## src/rtl/z4_cba_pkg.sv

```systemverilog
// Shared constants and the result payload type for the 4-bit carry-bypass adder.
package z4_cba_pkg;

  localparam int unsigned CBA_W = 4;

  typedef struct packed {
    logic             c_out;
    logic [CBA_W-1:0] sum;
  } cba_res_t;

endpackage

```

## src/rtl/z4_cba_fa.sv

```systemverilog
// 1-bit full adder exposing its propagate/generate terms for the skip logic.
module z_fa (
  input  logic a,
  input  logic b,
  input  logic cin,
  output logic s,
  output logic cout,
  output logic p,
  output logic g
);

  assign p    = a ^ b;
  assign g    = a & b;
  assign s    = p ^ cin;
  assign cout = g | (p & cin);

endmodule

```

## src/rtl/z4_cba.sv

```systemverilog
// 4-bit carry-bypass adder: ripple chain plus a group-propagate skip mux,
// with a registered 5-bit result.
module z4_cba
  import z4_cba_pkg::*;
(
  input  logic             clk,
  input  logic             rst,
  input  logic [CBA_W-1:0] a,
  input  logic [CBA_W-1:0] b,
  input  logic             c_in,
  output logic [CBA_W-1:0] sum,
  output logic             c_out
);

  logic [CBA_W:0]   carry;
  logic [CBA_W-1:0] p;
  logic [CBA_W-1:0] g;
  logic [CBA_W-1:0] s;
  logic             group_p;
  logic             bypass;
  logic             unused_g;
  cba_res_t         res_next;
  cba_res_t         res_q;

  assign carry[0] = c_in;

  // Ripple interconnect across the four full-adder cells.
  for (genvar i = 0; i < int'(CBA_W); i++) begin : g_fa
    z_fa u_fa (
      .a    (a[i]),
      .b    (b[i]),
      .cin  (carry[i]),
      .s    (s[i]),
      .cout (carry[i+1]),
      .p    (p[i]),
      .g    (g[i])
    );
  end

  // Generate terms are already folded into each cell's carry-out.
  assign unused_g = ^g;

  // Skip path: when every bit propagates, c_in goes straight to the register.
  assign group_p = &p;
  assign bypass  = group_p ? c_in : carry[CBA_W];

  always_comb begin
    res_next       = '0;
    res_next.c_out = bypass;
    res_next.sum   = s;
  end

  always_ff @(posedge clk) begin
    if (rst) begin
      res_q <= '0;
    end else begin
      res_q <= res_next;
    end
  end

  assign sum   = res_q.sum;
  assign c_out = res_q.c_out;

endmodule

```

## config.mk

```make
export PLATFORM = ihp-sg13g2
export DESIGN_NAME = z4_cba
export DESIGN_NICKNAME = d
export VERILOG_FILES = /design/src/rtl/z4_cba_pkg.sv /design/src/rtl/z4_cba_fa.sv /design/src/rtl/z4_cba.sv
export SDC_FILE = /design/constraint.sdc
export NUM_CORES = 1
export LEC_CHECK = 0
export BUFFER_PORTS_ARGS = -buffer_cell sg13g2_buf_1
export CORE_AREA = 20 20 83 86
export CTS_CLUSTER_SIZE = 7
export DETAILED_ROUTE_END_ITERATION = 8
export DIE_AREA = 0 0 103 106
export PLACE_DENSITY = 0.35
export SYNTH_ARGS = -nofsm -noshare
export SYNTH_HDL_FRONTEND = slang
export SYNTH_SLANG_ARGS = --single-unit
```

## constraint.sdc

```tcl
create_clock -name clk -period 0.95 [get_ports clk]
set_input_delay 0.095 -clock clk [delete_from_list [all_inputs] [get_ports clk]]
set_output_delay 0.095 -clock clk [all_outputs]
set_load 0.005 [all_outputs]
```

==> results.txt, run 1 <==
- The run finished with clean final reports.
* Synthesized area per cell: 14.1 sq um
- Once layout is complete, the utilization of the core stands at 0.224.
- CP endpoint kind: register
* Total Wirelength: 1340 um
- Crit path required time: between 0.9 and 1 ns
- Synthesis-to-layout area growth: 24.9%
* Logic pwr share: 0.181
* Clock tree from TritonCTS: done
- Switching power as a share of total power: 0.203
* Number of violations of the max-capacitance limit: 0
- In this run the clock root is driven by a buf_2.
- Derived from the worst setup path, the maximum achievable clock frequency is 1.39 GHz.
* H-tree Lvls: 1
- For this design the ratio of total power to cell area is 625 nW/um^2.
- Number of nets in the final layout: 83
- Final critical path time including I/O delays and setup: 0.722 ns
* Post-CTS sizing: 0
- After detailed routing, the average wire length per cell comes to 18.9 um.
- Count of filler cells inserted in the layout: slightly below 300
- Detailed-routing wirelength on Metal2: 799 um
- Height of the die: 106 um
* Standard-cell row count: 16
- Total DRC errors in the routed layout: 0
- GR Util All Layers: 0.0194
* Number of antenna diodes: 0
- In the routed layout, each cell is associated on average with a via count of 4.93.
- After detailed placement, the design holds a cell count of 67.
* Max rail drop VDD: 647 uV
- Internal power summed over all cells: 421 uW
* Most frequent cells in the layout: 16 x buf_1, 11 x nor2_1, 6 x nor3_1, 5 x dfrbpq_1, 5 x tiehi
- After the first detailed-routing iteration, the DRC count stood at 24.
- The flow inserted 0 tap cells.
- The max-slew violation total from the final report came to 0.
- Relative slew margins: 0.928
* Share of layout cells above drive strength 1: 0.0563
* Yosys top cell by area: dfrbpq_1
* DR top layer: Metal3
- Input and output buffers added on the ports amount to 15.
- Net switching power: approximately 110 uW
* RSZ-0062 raised after global routing: no
- Wire length of the first global-routing pass: 2250 um
- Counting flops and latches in the post-synthesis netlist gives 5.
* Number of hold violations in the final report: 0
* Static leakage power: roughly 180 nW
- The tree built by TritonCTS fans out to 5 sinks.
* Max clock buf depth: 2
- Summed over all failing endpoints, the final setup total negative slack is 0 ns.
- Setup violations remaining at the end of the flow were counted as 0.
- Synthesis handed over a netlist of 48 instances.
- Placeable core area: 3770 sq um
* Proportion of synthesized chip area in sequential cells: 0.362
- The via count of the first global-routing pass came to ~390.
- Final antenna-violating net count: 0
- Measured along the x axis, the die boundary spans 103 um.
* Min-Delay Path Class: in -> reg
- Number of distinct library cells after synthesis: 18
- Portion of synthesized cell area occupied by the leading cell type: 0.362
* Clock edge transition at the registers on the reported setup and hold paths: around 0.04 ns
* Worst Setup Path Type: in -> reg
- Number of max-fanout violations in the final report: 0
- The routed design uses 0 um of Metal4 wire.
- The share of total power dissipated in sequential elements is 0.598.
- Worst slew pin tran: approximately 0.18 ns
* Sum of overflow across all layers after global routing: 0
- DRT Pass-1 Iters: 4
- Buffers added to address setup during post-CTS repair amount to 0.
- Half-perimeter wire length of the detailed placement result: 1180 um
* Final instance count without filler cells: 71
- For this design, the CTS-stage hold fixing added 0 buffers.
* Post-route clock period utilization: 0.760
- Buffers inserted during clock tree synthesis total 3.
- The worst setup path is launched from an input pin.
* Antenna violations before repair: 0
- Synthesis Warnings: 1
- Number of top-level pins: 16
- The initial utilization of the core area, before any placement, comes to 0.179.
- Die area: 10900 sq um
* Weighted congestion at the end of routability-driven global placement: 0.488
- Via total after detailed routing: 350
- Along the worst path, the maximum fanout reaches 5.
- Leading cell type in the layout, fill and taps excluded: buf_1
- After synthesis, the cell types taking the most area are dfrbpq_1 36%, nor2_1 12%, xnor2_1 8.6%.
- Routed wl Metal3: about 540 um
- The cell area that synthesis handed to floorplanning was between 600 and 700 sq um.
* Arrival time reported for the critical path endpoint: between 0.7 and 0.8 ns
- Maximum number of pins on one net before global-route repair: 7
* Overall power consumption: around 530 uW
- Clock power share: 0.221
[state kept, by name, summed over array words and instances, names as in the netlist]
| register | cells |
|---|---|
| c_out | 1 |
| sum | 4 |
[area by class of cell]
cell class / instances / area [sq um] / share of cell area
Clock inverter: 1 / 5.44 / 0.00644
Clock buffer: 3 / 27.2 / 0.0322
Sequential cell: 5 / 245 / 0.290
Tie cell: 5 / 36.3 / 0.0429
Multi-Input combinational cell: 41 / 415 / 0.491
Timing Repair Buffer: 16 / 116 / 0.137
[synthesized netlist by cell type]
cell	n
nand2b_1	2
and2_1	1
tiehi	1
a21oi_2	1
xor2_1	2
nand3_1	1
o21ai_1	1
a221oi_1	3
nor2_1	11
nor3_1	6
nor4_1	2
dfrbpq_1	5
xnor2_1	4
and3_1	1
nand2_1	3
or3_1	2
buf_2	1
a21oi_1	1
[stage by stage]
step           cell area (sq um)  hold slack [ns]  setup WS, ns
6_report                     846            0.162         0.228
5_1_grt                      846            0.186         0.154
4_1_cts                      846            0.163         0.204
3_5_place_dp                 813            0.316        0.0585
3_3_place_gp                 813            0.319        0.0522
2_1_floorplan                706            0.217         0.272
[worst max-delay path, cell delays in order]
cell and delay (ns):
buf_1 0.10, xor2_1 0.21, nor2_1 0.08, a221oi_1 0.15, nand3_1 0.10
[cell families (layout without fill, tap and decap cells)]
| kind of cell | after synthesis | count (layout) | share of synthesized area |
|---|---|---|---|
| and+or+nand+nor | 29 | 29 | 0.373 |
| AOI/OAI and AO/OA | 6 | 6 | 0.113 |
| DFF | 5 | 5 | 0.362 |
| other | 1 | 5 | 0.0107 |
| xor gates and xnor gates | 6 | 6 | 0.129 |
| buffers and inverters | 1 | 20 | 0.0134 |
[path summary, 6_finish.rpt]
kind / cells after the start / end / start
max: 5 / sum[3] / a[3]
min: 3 / sum[0] / c_in
[metal layers]
metal   track usage  vias up
Metal5            0        -
Metal4            0        0
Metal3       0.0257        0
Metal2       0.0566      135
Metal1            -      215
[power by group through the flow]
stage / clock [mW] / sequential (mW) / combinational (mW)
after floorplan: 0 / 0.320 / 0.0561
after global routing: 0.129 / 0.317 / 0.112
final: 0.117 / 0.316 / 0.0958
after CTS: 0.120 / 0.316 / 0.0995
after detailed placement: 0 / 0.319 / 0.0991
after global placement: 0 / 0.319 / 0.101
No activity file was read; power rests on OpenSTA's default activity.
==> run 2: changes to the inputs <==
- ABC_AREA: unset -> 1
- PLACE_DENSITY: 0.35 -> 0.31
- clock period: 0.95 -> 0.8 ns (I/O delays scaled with it)
==> run 2 against run 1 <==
- final cell count shrank 20%
- sequential cell count is the same
- via count shrank 35%
- setup slack lost 0.067 ns
- count of clock-buffer cells in the layout is the same
- largest cell class unchanged
- utilization shrank 3.8 points
- sequential share of layout area grew 6.0 points
- final area shrank 17%
- global-route usage shrank 0.39 points
- hold slack lost 0.099 ns
- largest power group unchanged
- first-iteration DRC count shrank 100%
- synthesized cell count shrank 31%
==> results.txt, run 2 <==
- The number of I/O pins came to 16 (unchanged).
- The summed instance area of the synthesized netlist was 523 sq um (-23%).
- GR Util All Layers: 0.0154 (-0.00395)
- For this run, the top clock speed supported by timing is about 1.6 GHz.
- The final antenna-violating net count is 0 (unchanged).
- The number of diodes came to 0 (unchanged).
- Most frequent cell on the critical path: nand2_2
- CTS root buffer: buf_2
- Setup repair bufs after CTS: 0 (unchanged)
- In the layout the commonest cells are 16 x buf_1, 6 x nand2_2, 5 x dfrbpq_1, 5 x tiehi.
- Yosys top cell by area: dfrbpq_1
* Number of violations of the max-capacitance limit: 0 (unchanged)
* Number of hold violations in the final report: 0 (unchanged)
- Via total after detailed routing: 227 (-35%)
* Initial core utilization: 0.138 (-0.0409)
- Sum of overflow across all layers after global routing: 0 (unchanged)
* Maximum number of pins on one net before global-route repair: 5 (-2)
- The count of synthesis-stage warnings from yosys came to 1 (unchanged).
* Antenna violations before repair: 0 (unchanged)
- The post-route setup TNS is 0 ns (unchanged).
- Detailed-routing wirelength on Metal2: 623 um (-22%)
* Standard-cell row count: 16 (unchanged)
- Well tap count: 0 (unchanged)
- Number of nets in the final layout: 69 (-17%)
- The critical path's largest stage delay came to 0.13 ns (-0.08 ns).
- Count of filler cells inserted in the layout: 299 (+3.1%)
- Max rail drop VDD: 862 uV (+33%)
- RSZ-0062 raised after global routing: no
* Crit path required time: 0.83 ns (-0.13 ns)
* Number of distinct library cells after synthesis: 14 (-4)
* DR WL/cell: 17.3 um (-8.3%)
- The area growth from synthesis to layout is 34.0%.
- Worst slew pin tran: 0.134 ns (-0.0471 ns)
- Yosys instantiated no cell more often than nand2_2.
- The critical path goes through buf_1 > inv_4 > o21ai_1 > nand2_2 > nand2_2 > nand2_2 > nand2_2 > nand2_2 > nand2_2 > nor2_2.
- Final critical path time including I/O delays and setup: 0.639 ns
- The number of register bits inferred by synthesis was 5 (unchanged).
- The flip-flop count of the largest register, all copies and words added came to 4 (unchanged).
* Relative slew margins: 0.946 (+0.0188)
- Die Wd: 103 um (unchanged)
- CP endpoint kind: register
- The HPWL after detailed placement came to 887 um (-25%).
* Count of hold buffers inserted by post-cts repair: 0 (unchanged)
* Post-route clock period utilization: 0.798
- The number of port buffers was 15 (unchanged).
- Broken down by cell family, the worst path's largest delay share belongs to simple AND/OR/NAND/NOR gates.
* Worst Setup Path Type: in -> reg
* Min-Delay Path Class: in -> reg
- The wire length of the first global-routing pass is 1590 um (-29%).
- Routed wl Metal3: 363 um (-33%)
- Overall power consumption: 598 uW (+13%)
- Height of the die: 106 um (unchanged)
* Post-Syn Instances: 33 (-31%)
- Share of layout cells above drive strength 1: 0.228 (+0.172)
- Max clock buf depth: 2 (unchanged)
- The number of H-tree levels came to 1 (unchanged).
- The clock buffer count from CTS is 3 (unchanged).
- The fraction of the yosys area taken by sequential cells was 0.469 (+0.107).
* Die area: 10900 sq um (unchanged)
* Clock edge transition at the registers on the reported setup and hold paths: 0.03 ns (about the same)
- The weighted congestion at the end of routability-driven global placement came to 0.483 (-1.0%).
- The commonest cells after synthesis are 6 x nand2_2, 5 x dfrbpq_1, 4 x nand2_1, 4 x o21ai_1, 3 x xor2_1.
- TritonCTS built the clock tree.
- Yosys attributes the largest share of cell area to dfrbpq_1 47%, nand2_2 13%, xor2_1 8.3%.
- Starting DRT DRC Count: 0 (-100%)
- Among all stages on the critical path, the largest delay is contributed by o21ai_1.
* Post-CTS sizing: 0 (unchanged)
* Startpoint class of the critical path: input pin
- Arrival time reported for the critical path endpoint: 0.67 ns (-0.07 ns)
* DRT Pass-1 Iters: 1 (-3)
- Leaving out fill and tap cells, the most frequent cell in the layout is buf_1.
- Status: finished clean
- Synthesized area per cell: 15.8 sq um (+12%)
- Total Wirelength: 987 um (-26%)
- The peak fanout along the critical path was 3 (-2).
- Placeable core area: 3770 sq um (unchanged)
- Final Max Slew Viols: 0 (unchanged)
- Number of failing setup endpoints in the final timing report: 0 (unchanged)
- The via count of the first global-routing pass is 267 (-31%).
- Total clock sinks: 5 (unchanged)
- Wire length on Metal4: 0 um (unchanged)
- The power density over the cells came to 853 nW/um^2 (+37%).
* Portion of synthesized cell area occupied by the leading cell type: 0.469 (+0.107)
- Crit path buffers/inverters: 2 (+1)
- The via density per instance came to 3.98 (-19%).
- DR top layer: Metal3
- The most used flip-flop cell after synthesis is dfrbpq_1.
- The final routed DRC violation total was 0 (unchanged).
* Static leakage power: 188 nW (+3.8%)
- The max-fanout violation count is 0 (unchanged).
==> run 2: changes by cell type after synthesis, sizes merged, moves of 3 or more <==
cell and delta:
a221oi -3, nand2 +7, nor2 -8, nor3 -6, o21ai +3, xnor2 -4
==> run 2: worst paths after layout <==
path / cells past startpoint / endpoint / from
min: 2 / c_out / rst
max: 10 / sum[3] / c_in
==> run 2: metal layers <==
layer,up-vias,global-route usage
Metal1,149,-
Metal4,0,0
Metal5,-,0
Metal2,78,0.0464
Metal3,0,0.0194
==> run 2: report_power, final <==
part	internal (mW)	total [mW]	switching, mW
sequential	0.365	0.367	0.00236
clock	0.0772	0.141	0.0634
combinational	0.0407	0.0899	0.0493
==> run 2: area by class of cell <==
cell class / count / area [sq um] / area share
clock buffers: 3 / 27.2 / 0.0389
clock inverters: 1 / 5.44 / 0.00777
inverters: 2 / 16.3 / 0.0233
multi-input cells: 25 / 254 / 0.363
flip-flops and latches: 5 / 245 / 0.350
tie cells: 5 / 36.3 / 0.0518
repair buffers: 16 / 116 / 0.166
==> run 2: per-stage QoR <==
stage	hold slack [ns]	setup slack, ns	util	instances	area, sq um
5_1_grt	0.0565	0.0665	0.186	57	700
4_1_cts	0.0594	0.157	0.186	57	700
2_1_floorplan	0.130	0.145	-	37	552
3_5_place_dp	0.214	0.00454	0.177	53	668
6_report	0.0624	0.161	0.186	57	700
3_3_place_gp	0.213	-0.000408	0.177	53	668
==> run 2: kinds of logic (layout without fill, tap and decap cells) <==
kind of cell,count (synthesis),count (layout),synth area share
other,1,5,0.0139
DFF,5,5,0.469
xor gates and xnor gates,3,3,0.0833
buffers and inverters,2,22,0.0313
and+or+nand+nor,16,16,0.288
AOI/OAI and AO/OA,6,6,0.115
